<file path="config.mk">
export PLATFORM = ihp-sg13g2
export DESIGN_NAME = escalonador_semaforos
export DESIGN_NICKNAME = d
export VERILOG_FILES = /design/src/rtl/escalonador_semaforos.sv
export SDC_FILE = /design/constraint.sdc
export NUM_CORES = 1
export LEC_CHECK = 0
export ABC_CLOCK_PERIOD_IN_PS = 2400
export BUFFER_PORTS_ARGS = -buffer_cell sg13g2_buf_4
export CORE_AREA = 22 22 85 88
export CTS_CLUSTER_SIZE = 5
export DETAILED_ROUTE_END_ITERATION = 6
export DIE_AREA = 0 0 107 110
export GPL_ROUTABILITY_DRIVEN = 0
export PLACE_DENSITY = 0.68
export SYNTH_ARGS = -nofsm -noshare
export SYNTH_HDL_FRONTEND = slang
export SYNTH_SLANG_ARGS = --single-unit
</file>
<file path="constraint.sdc">
create_clock -name clk -period 2.4 [get_ports clk]
set_input_delay 0.36 -clock clk [delete_from_list [all_inputs] [get_ports clk]]
set_output_delay 0.36 -clock clk [all_outputs]
set_load 0.05 [all_outputs]
</file>
<file path="src/rtl/escalonador_semaforos.sv">
// escalonador_semaforos: round-robin scheduler for four vehicle approaches plus a pedestrian crossing.
// Green/yellow/clearance per grant; a latched pedestrian button wins the next decision point.
module escalonador_semaforos #(
    parameter logic [7:0] T_VERDE    = 8'd4,
    parameter logic [7:0] T_AMARELO  = 8'd2,
    parameter logic [7:0] T_LIMPEZA  = 8'd1,
    parameter logic [7:0] T_PEDESTRE = 8'd3
) (
    input  logic        clk,
    input  logic        rst,
    input  logic [3:0]  req,
    input  logic        bt,
    output logic [11:0] luz,
    output logic        pedestre,
    output logic [1:0]  concede,
    output logic        ocioso
);
    typedef enum logic [2:0] {OCIOSO, VERDE, AMARELO, LIMPEZA, PEDESTRE} state_t;

    // A zero duration is illegal and behaves as one cycle.
    localparam logic [7:0] L_V = (T_VERDE    == 8'd0) ? 8'd0 : T_VERDE    - 8'd1;
    localparam logic [7:0] L_A = (T_AMARELO  == 8'd0) ? 8'd0 : T_AMARELO  - 8'd1;
    localparam logic [7:0] L_L = (T_LIMPEZA  == 8'd0) ? 8'd0 : T_LIMPEZA  - 8'd1;
    localparam logic [7:0] L_P = (T_PEDESTRE == 8'd0) ? 8'd0 : T_PEDESTRE - 8'd1;

    state_t      r_state, w_state;
    logic [7:0]  r_timer, w_timer;
    logic [1:0]  r_ptr, w_ptr, w_grant, w_idx;
    logic        r_pend, w_pend;
    logic        w_decide;

    always_ff @(posedge clk or negedge rst) begin
        if (!rst) begin
            r_state <= OCIOSO;
            r_timer <= 8'd0;
            r_ptr   <= 2'd3;
            r_pend  <= 1'b0;
        end else begin
            r_state <= w_state;
            r_timer <= w_timer;
            r_ptr   <= w_ptr;
            r_pend  <= w_pend;
        end
    end

    // Scan ptr+4 down to ptr+1 so the nearest requester after ptr is the last write.
    always_comb begin
        w_grant = r_ptr;
        w_idx   = r_ptr;
        for (int k = 4; k >= 1; k--) begin
            w_idx = r_ptr + 2'(k);
            if (req[w_idx]) w_grant = w_idx;
        end
    end

    assign w_decide = (r_state == OCIOSO) ||
                      (r_timer == 8'd0 && (r_state == LIMPEZA || r_state == PEDESTRE));

    always_comb begin
        w_state = r_state;
        w_timer = r_timer - 8'd1;
        w_ptr   = r_ptr;
        w_pend  = r_pend | (bt && r_state != PEDESTRE);
        if (r_timer == 8'd0 && r_state == VERDE) begin
            w_state = AMARELO;
            w_timer = L_A;
        end else if (r_timer == 8'd0 && r_state == AMARELO) begin
            w_state = LIMPEZA;
            w_timer = L_L;
        end else if (w_decide) begin
            if (r_state != PEDESTRE && (r_pend || bt)) begin
                w_state = PEDESTRE;
                w_timer = L_P;
                w_pend  = 1'b0;
            end else if (|req) begin
                w_state = VERDE;
                w_timer = L_V;
                w_ptr   = w_grant;
            end else begin
                w_state = OCIOSO;
                w_timer = 8'd0;
            end
        end
    end

    for (genvar g = 0; g < 4; g++) begin : g_luz
        assign luz[3*g +: 3] = (r_ptr == 2'(g) && r_state == VERDE)   ? 3'b001 :
                               (r_ptr == 2'(g) && r_state == AMARELO) ? 3'b010 : 3'b100;
    end

    assign pedestre = (r_state == PEDESTRE);
    assign ocioso   = (r_state == OCIOSO);
    assign concede  = r_ptr;
endmodule

</file>
Yosys cells after proc, flatten, opt, wreduce, memory -nomap -nowiden --
Cells that the tools add are included.
Word-level totals: flip-flop bits (word level) 14, input port bits 7, output and inout port bits 16, logic and storage cells 77
Operators by class: add/subtract/negate cells 4, magnitude comparators 3, equal/unequal tests 8, muxes and demuxes 31, bitwise operators 4, reduce and logical (&&, ||, !) cells 23
Operator list (number):
- $mux W3 | 12
- $mux W8 | 3
- $logic_and A1 B1 Y1 | 13
- $mux W2 | 5
- $lt A2 B3 Y1 const B | 3
- $logic_not A8 Y1 | 1
- $mux W1 | 8
- $sub A8 B1 Y8 const B | 1
- $bmux W1 S2 | 3
- $eq A3 B2 Y1 const B | 2
- $reduce_and A6 Y1 | 1
- $reduce_bool A3 Y1 | 2
- $add A2 B2 Y2 const B | 2
- $eq A2 B2 Y1 const B | 2
- $reduce_or A4 Y1 | 1
- $eq A3 B1 Y1 const B | 1
- $eq A3 B3 Y1 const B | 1
- $logic_not A3 Y1 | 1
- $logic_or A1 B1 Y1 | 3
- $ne A3 B3 Y1 const B | 1
- $not A1 Y1 | 3
- $add A2 B1 Y2 const B | 1
- $eq A2 B1 Y1 const B | 1
- $logic_not A2 Y1 | 1
- $or A1 B1 Y1 | 1

Depth between registers and ports, before layout --
Gate-level depths: netlist of run 1.
depth after elaboration 7, mapped depth 6, gate-level depth less buffers 5

Least setup slack after synthesis of run 1 --
Ideal clock, no wire load.
path type register -> output, from register r_state[1], to output luz[11], data arrival time 1.444 ns, required time 2.040 ns, path slack 0.596 ns, cell stages (with the launch flop) 5, buffers on the path 1, path through dfrbpq_1 buf_1 nand3b_1 nor3_1 nor2_1
On the way: cells in the longest elaborated chain, start to end 4, elaborated cells between the ends (all ways) 6, classes of those cells 2 x eq/ne; 2 x mux; 2 x reduce/logical
RTL lines:
- start, declared | RTL line 26 | state_t r_state, w_state;
- start signal, assigned | RTL line 39 | r_state <= w_state;
- $eq A3 B2 Y1 | RTL line 88 | (r_ptr == 2'(g) && r_state == AMARELO) ? 3'b010 : 3'b100;
- $logic_and A1 B1 Y1 | RTL line 88
- $mux W3 | RTL line 88
- $mux W3 (*) | RTL line 87 | assign luz[3*g +: 3] = (r_ptr == 2'(g) && r_state == VERDE) ? 3'b001 :
- end, declared | RTL line 13 | output logic [11:0] luz,
Every way passes the cells marked *; elsewhere a longest branch is shown, timed or not.

Final worst setup path of run 1 --
from register r_state[1], to output luz[10]
The elaborated chain is that of the path after synthesis.

==> out/metrics.yaml, run 1 <==
rsz0062_at_grt: "false"
drc: 0
crit_type: "reg2out"
cts_setup_buffers: 0
hp-class: "reg2reg"
synth_area_leaders: "dfrbpq_1 40%, nor2_1 11%, o21ai_1 6.9%"
crit_start: "r_state[1]"
vias: 933
finish.net_count: 162
p_leak_uw: 0.1339
startpoint_type: "register"
r2r_cells: 5
die_h_um: 110
grt-busiest-layer: "Metal2"
vdd_drop_max_mv: 3.647
wl_per_cell_um: 21.74
grt.metal4_usage_pct: 0
p_sw_share_pct: 39.16
first_pass_iters: 4
synthFlopType: "dfrbpq_1"
slowest_stage: "dfrbpq_1"
cts_tree: "done"
start_util_pct: 42.16
fin_skew_ps: 1.541
crit_path_end_kind: "primary output"
areaGrowthSynthToFinish_pct: 20.77
setup_viol: 0
crit_arrival_ps: 1090
ys_seq_area_share_pct: 40.26
syn-instance-count: 127
io_pins: 23
routed_wl_mm: 3.326
p_seq_share_pct: 45.9
p_sw_uw: 458.5
tns_ps: 0
pwr-share-clk_pct: 5.7
r2r-end: "concede[1]"
gr-usage-metal2_pct: 10.09
clk_latency_ps: 170
fmax_mhz: 691.2
p_comb_share_pct: 48.4
grt_max_degree: 9
critPathMaxStageDelay_ps: 220
yosys_register_bits: 14
clock_sinks: 14
drt_iter0_drc: 68
die_w_um: 107
tightest_slew_ps: 309.4
total_power_uw: 1171
drive_gt1_share_pct: 16.34
hold_buffers: 0
synth_top_area_share_pct: 40.26
hpwl_mm: 2.763
dieArea_um2: 11770
core_area_um2: 4041
htree_num_levels: 1
wl_metal2_mm: 1.672
antenna_found_initial: 0
synth_cell_types: 24
ctsResizeCount: 0
rr_startpoint: "r_timer[0]"
pre_cts_ws_ps: 1019
grt_first_pass_wirelength_mm: 5.371
use_metal3_pct: 6.752
required_ps: 2040
worstSetupEndpoint: "luz[10]"
diodes: 0
portBuffers: 22
wl_metal3_mm: 1.600
synth_commonest_cells: "26 x nor2_1, 14 x dfrbpq_1, 13 x o21ai_1, 12 x a21oi_1, 10 x nand2_1"
grt_pass1_vias: 897
yosysWarnings: 1
wl_metal4_um: 54
cts_inserted_buffers: 3
grt-ovfl-total: 0
p_per_area_nw_per_um2: 569.0
status: "finished, final reports clean"
maxSlewViolCount: 0
crit_chain: "buf_1 > nand3b_1 > nor3_1 > buf_4"
synth_nets: 134
yosysMostFrequentCell: "nor2_1"
hp-start: "r_pend"
vias_per_cell: 6.098
clockBufferDepth: 2
avgSynthCellArea_um2: 13.42
slew_headroom_pct: 87.66
r2r_slack_ps: 1010
detail-route-antenna-nets: 0
hold_violations: 0
setup_ws_ps: 953.2
grt_usage_pct: 4.124
fin_crit_ps: 1447
p_int_uw: 712.2
n_tap_cell: 0
path_max_fanout: 8
fillCellCount: 240
drv_cap: 0
drv_fanout: 0
rows: 17
clkSlewWorstSetupHoldPaths_ps: 70
synthesis.area_um2: 1704
clockRootBuffer: "buf_2"
post-synth-top-area-cell: "dfrbpq_1"
fin_crit_sh_pct: 60.28
==> cells in the final DEF (no fill, tap or decap) <==
cell,netlist,final
nor2b_1,7,7
xnor2_1,2,2
nand4_1,1,1
nand2_1,10,10
nand3_1,4,4
dfrbpq_1,14,14
nor3_1,6,6
or4_1,2,2
nand2b_1,2,2
and2_1,2,2
a21oi_1,12,12
nor4_1,1,1
inv_1,7,7
a21o_1,2,2
nor2_1,26,26
xor2_1,3,3
or3_1,2,2
a221oi_1,2,2
buf_1,4,5
buf_4,0,22
and4_1,1,1
a22oi_1,1,1
buf_2,0,3
nand3b_1,2,2
mux2_1,1,1
o21ai_1,13,13
==> worst min-delay path by stage <==
| stage | endpoint | cells after the start |
|---|---|---|
| after global placement | r_pend | 2 |
| after detailed placement | r_pend | 2 |
| after floorplan | r_pend | 2 |
| final | r_pend | 2 |
| after global routing | r_pend | 2 |
| after CTS | r_pend | 2 |
==> cell families (layout without fill, tap and decap cells) <==
group / after synthesis / count (layout) / synth area share [%]
AO/OA/AOI/OAI: 30 / 30 / 17.14
XOR/XNOR: 5 / 5 / 4.260
buffers and inverters: 11 / 37 / 3.940
flip-flops: 14 / 14 / 40.26
multiplexers: 1 / 1 / 1.065
AND/OR/NAND/NOR: 66 / 66 / 33.33
==> sequential cells by signal, summed over array words and instances (netlist names) <==
register / count
r_timer: 8
r_state: 3
concede: 2
r_pend: 1
==> cell type report <==
type                    count  area (um2)  share of cell area [%]
clock buffers               3       27.22                   1.323
inverters                   7       38.10                   1.852
multi-input cells         102       950.7                   46.21
flip-flops and latches     14       685.8                   33.33
repair buffers             27       355.6                   17.28
==> per-stage QoR <==
step	hold slack (ps)	instance area [um2]	instances	utilization, %
after global routing	317.7	2058	153	50.92
after CTS	302.1	2058	153	50.92
after detailed placement	281.4	2030	150	50.25
after floorplan	262.6	1704	127	-
after global placement	283.4	2030	150	50.25
final	295.9	2058	153	50.92
==> routing by layer <==
metal / part of all wire (%) / up-vias
Metal5: 0 / -
Metal4: 1.6 / 0
Metal3: 48 / 18
Metal2: 50 / 417
Metal1: - / 498
==> power groups by stage <==
stage,sequential (uW),combinational (uW),clock [uW]
2_1_floorplan,516,416,0
3_3_place_gp,540,560,0
3_5_place_dp,544,568,0
4_1_cts,538,569,70.4
5_1_grt,550,622,79.1
6_report,537,566,67.2
==> critical path: cells and delay by family (launching register included) <==
kind	cells	cell delay, ps
AND/OR/NAND/NOR	2	350
buffers and inverters	2	350
flip-flops	1	220
No activity file was read; power rests on OpenSTA's default activity.
==> run 2, diff against run 1 <==
Settings changed: ABC_AREA set to 1, ABC_CLOCK_PERIOD_IN_PS 2400 to 1400, PLACE_DENSITY 0.68 to 0.67.
Clock period 2.4 ns to 1.4 ns, I/O delays scaled along.
==> out/metrics.yaml, run 2 <==
utilization_pct: 51.32  # +0.40 points
fin_crit_sh_pct: 93.95
htree_num_levels: 1  # unchanged
synth_commonest_cells: "23 x nand2_1, 22 x nor2_1, 21 x inv_1, 14 x dfrbpq_1"
slew_headroom_pct: 89.98  # +2.3 points
detail-route-antenna-nets: 0  # unchanged
portBuffers: 22  # unchanged
synthesis.area_um2: 1664  # -2.3%
finish.net_count: 174  # +7.4%
largest_register_ffs: 8  # unchanged
wl_per_cell_um: 19.71  # -9.3%
tns_ps: 0  # unchanged
die_w_um: 107  # unchanged
core_area_um2: 4041  # unchanged
grt_max_degree: 9  # unchanged
p_comb_share_pct: 9.1  # -39 points
synth_top_area_share_pct: 41.22  # +0.97 points
grt-busiest-layer: "Metal2"
drc: 0  # unchanged
layout_common_cells: "23 x nand2_1, 22 x buf_4, 19 x inv_1"
drv_cap: 0  # unchanged
synth_nets: 142  # +6.0%
p_int_uw: 572.5  # -20%
required_ps: 1470  # -570 ps
vias_per_cell: 5.655  # -7.3%
grt_pass1_vias: 912  # +1.7%
die_h_um: 110  # unchanged
p_leak_uw: 0.1366  # +2.0%
maxSlewViolCount: 0  # unchanged
grt_usage_pct: 4.241  # +0.12 points
vias: 933  # unchanged
drive_gt1_share_pct: 25.45  # +9.1 points
cts_inserted_buffers: 3  # unchanged
diodes: 0  # unchanged
hold_violations: 0  # unchanged
clkSlewWorstSetupHoldPaths_ps: 70  # about the same
syn-instance-count: 135  # +6.3%
n_tap_cell: 0  # unchanged
ys_seq_area_share_pct: 41.22  # +0.97 points
yosys_register_bits: 14  # unchanged
tightest_slew_ps: 251.3  # -58.10 ps
crit_type: "reg2reg"
cp_top_family: "simple AND/OR/NAND/NOR gates"
startpoint_type: "register"
p_sw_uw: 112.5  # -75%
status: "finished, final reports clean"
post-synth-top-area-cell: "dfrbpq_1"
routed_wl_mm: 3.252  # -2.2%
antenna_found_initial: 0  # unchanged
yosysMostFrequentCell: "nand2_1"
areaGrowthSynthToFinish_pct: 24.65
use_metal3_pct: 6.369  # -0.38 points
critPathMaxStageDelay_ps: 220  # about the same
fin_skew_ps: 3.800  # +2.259 ps
cp_num_buf_inv: 2  # unchanged
total_power_uw: 685.2  # -41%
synth_area_leaders: "dfrbpq_1 41%, nand2_1 10%, nor2_1 9.6%"
start_util_pct: 41.18  # -0.99 points
clock_sinks: 14  # unchanged
dieArea_um2: 11770  # unchanged
synthFlopType: "dfrbpq_1"
grt.metal4_usage_pct: 0.1225  # +0.12 points
r2r_slack_ps: 80  # -930 ps
yosysWarnings: 1  # unchanged
avgSynthCellArea_um2: 12.32  # -8.1%
fin_crit_ps: 1315
drt_iter0_drc: 59  # -13%
holdWs_ps: 239.6  # -56.27 ps
vdd_drop_max_mv: 2.316  # -36%
cts_tree: "done"
crit_chain: "nor2_2 > nand4_1 > buf_2 > nor3_2 > nand3_1 > buf_1 > a21oi_1 > nand2_1 > nand2_1 > nand2_1"
slowest_stage: "dfrbpq_1"
path_common_cell: "nand2_1"
crit_path_end_kind: "register"
clk_latency_ps: 170  # about the same
clockBufferDepth: 2  # unchanged
path_max_fanout: 4  # -4
grt-ovfl-total: 0  # unchanged
pwr-share-clk_pct: 17.0  # +11 points
setup_viol: 0  # unchanged
p_per_area_nw_per_um2: 330.4  # -42%
dp_cells: 158  # +5.3%
final_common_cell: "nand2_1"
crit_arrival_ps: 1380  # +290 ps
rows: 17  # unchanged
p_sw_share_pct: 16.42  # -23 points
hp-class: "in2async"
io_pins: 23  # unchanged
fmax_mhz: 760.3
final_cells: 165  # +7.8%
gr-usage-metal2_pct: 10.99  # +0.90 points
hpwl_mm: 2.758  # -0.21%
top_register: "r_timer"
first_pass_iters: 4  # unchanged
clockRootBuffer: "buf_2"
synth_cell_types: 21  # -13%
grt_first_pass_wirelength_mm: 5.536  # +3.1%
drv_fanout: 0  # unchanged
p_seq_share_pct: 73.8  # +28 points
==> run 2: changes by cell type after synthesis, sizes merged, moves of 3 or more <==
cell / change
nand3: +3
nand2: +16
buf: -3
o21ai: -3
inv: +16
nor2: -3
==> run 2: through the flow <==
step / setup WS [ps] / instance area [um2]
floorplan: -0.7500 / 1686
global placement: 74.51 / 2012
detailed placement: 51.05 / 2012
CTS: 22.07 / 2039
global route: -16.89 / 2074
finish: 84.66 / 2074
==> run 2: worst paths after layout <==
kind                       depth (start not counted)          to        from
min                                                1      r_pend         rst
min reg2reg                                        2      r_pend      r_pend
min in group clk                                   2      r_pend      r_pend
max in group asynchronous                          2  r_timer[2]         rst
max reg2reg                                       10  concede[1]  r_timer[0]
max                                               10  concede[1]  r_timer[0]
==> run 2: routing by layer <==
layer | up-vias | routed length (um)
Metal1 | 498 | -
Metal2 | 413 | 1744
Metal3 | 22 | 1410
Metal4 | 0 | 97
Metal5 | - | 0
==> run 2: cells by family after synthesis <==
kind of cell	Yosys count	share of synthesized area [%]
buf+inv	24	8.179
xor+xnor	2	1.745
flops	14	41.22
compound gates	22	12.43
simple gates	73	36.42
==> run 2: layout make-up <==
| type | instances | area [um2] |
|---|---|---|
| Fill cell | 231 | 1967 |
| Multi-Input combinational cell | 97 | 863.7 |
| Sequential cell | 14 | 685.8 |
| Timing Repair Buffer | 28 | 364.7 |
| Inverter | 23 | 132.5 |
| Clock buffer | 3 | 27.22 |
==> run 2: worst register-to-register path, stage delays in order (launching register included) <==
cell      delay, ps
dfrbpq_1        220
nor2_2           90
nand4_1         120
buf_2           120
nor3_2          110
nand3_1         150
buf_1           120
a21oi_1         120
nand2_1          70
nand2_1          40
nand2_1          50
==> run 2: what timing repair did <==
action                                  4_1_cts  5_1_grt
setup buffers                                 0        4
endpoints found under the setup margin        0       16
resized for setup                             0        2
hold buffers                                  0        0
==> run 2: power by group through the flow <==
stage | Sequential [uW] | Combinational, uW | Clock, uW
after detailed placement | 515 | 62.8 | 0
after CTS | 505 | 62.8 | 121
after global routing | 504 | 68.2 | 134
final | 506 | 62.6 | 117
after global placement | 515 | 61.6 | 0
after floorplan | 513 | 37.9 | 0
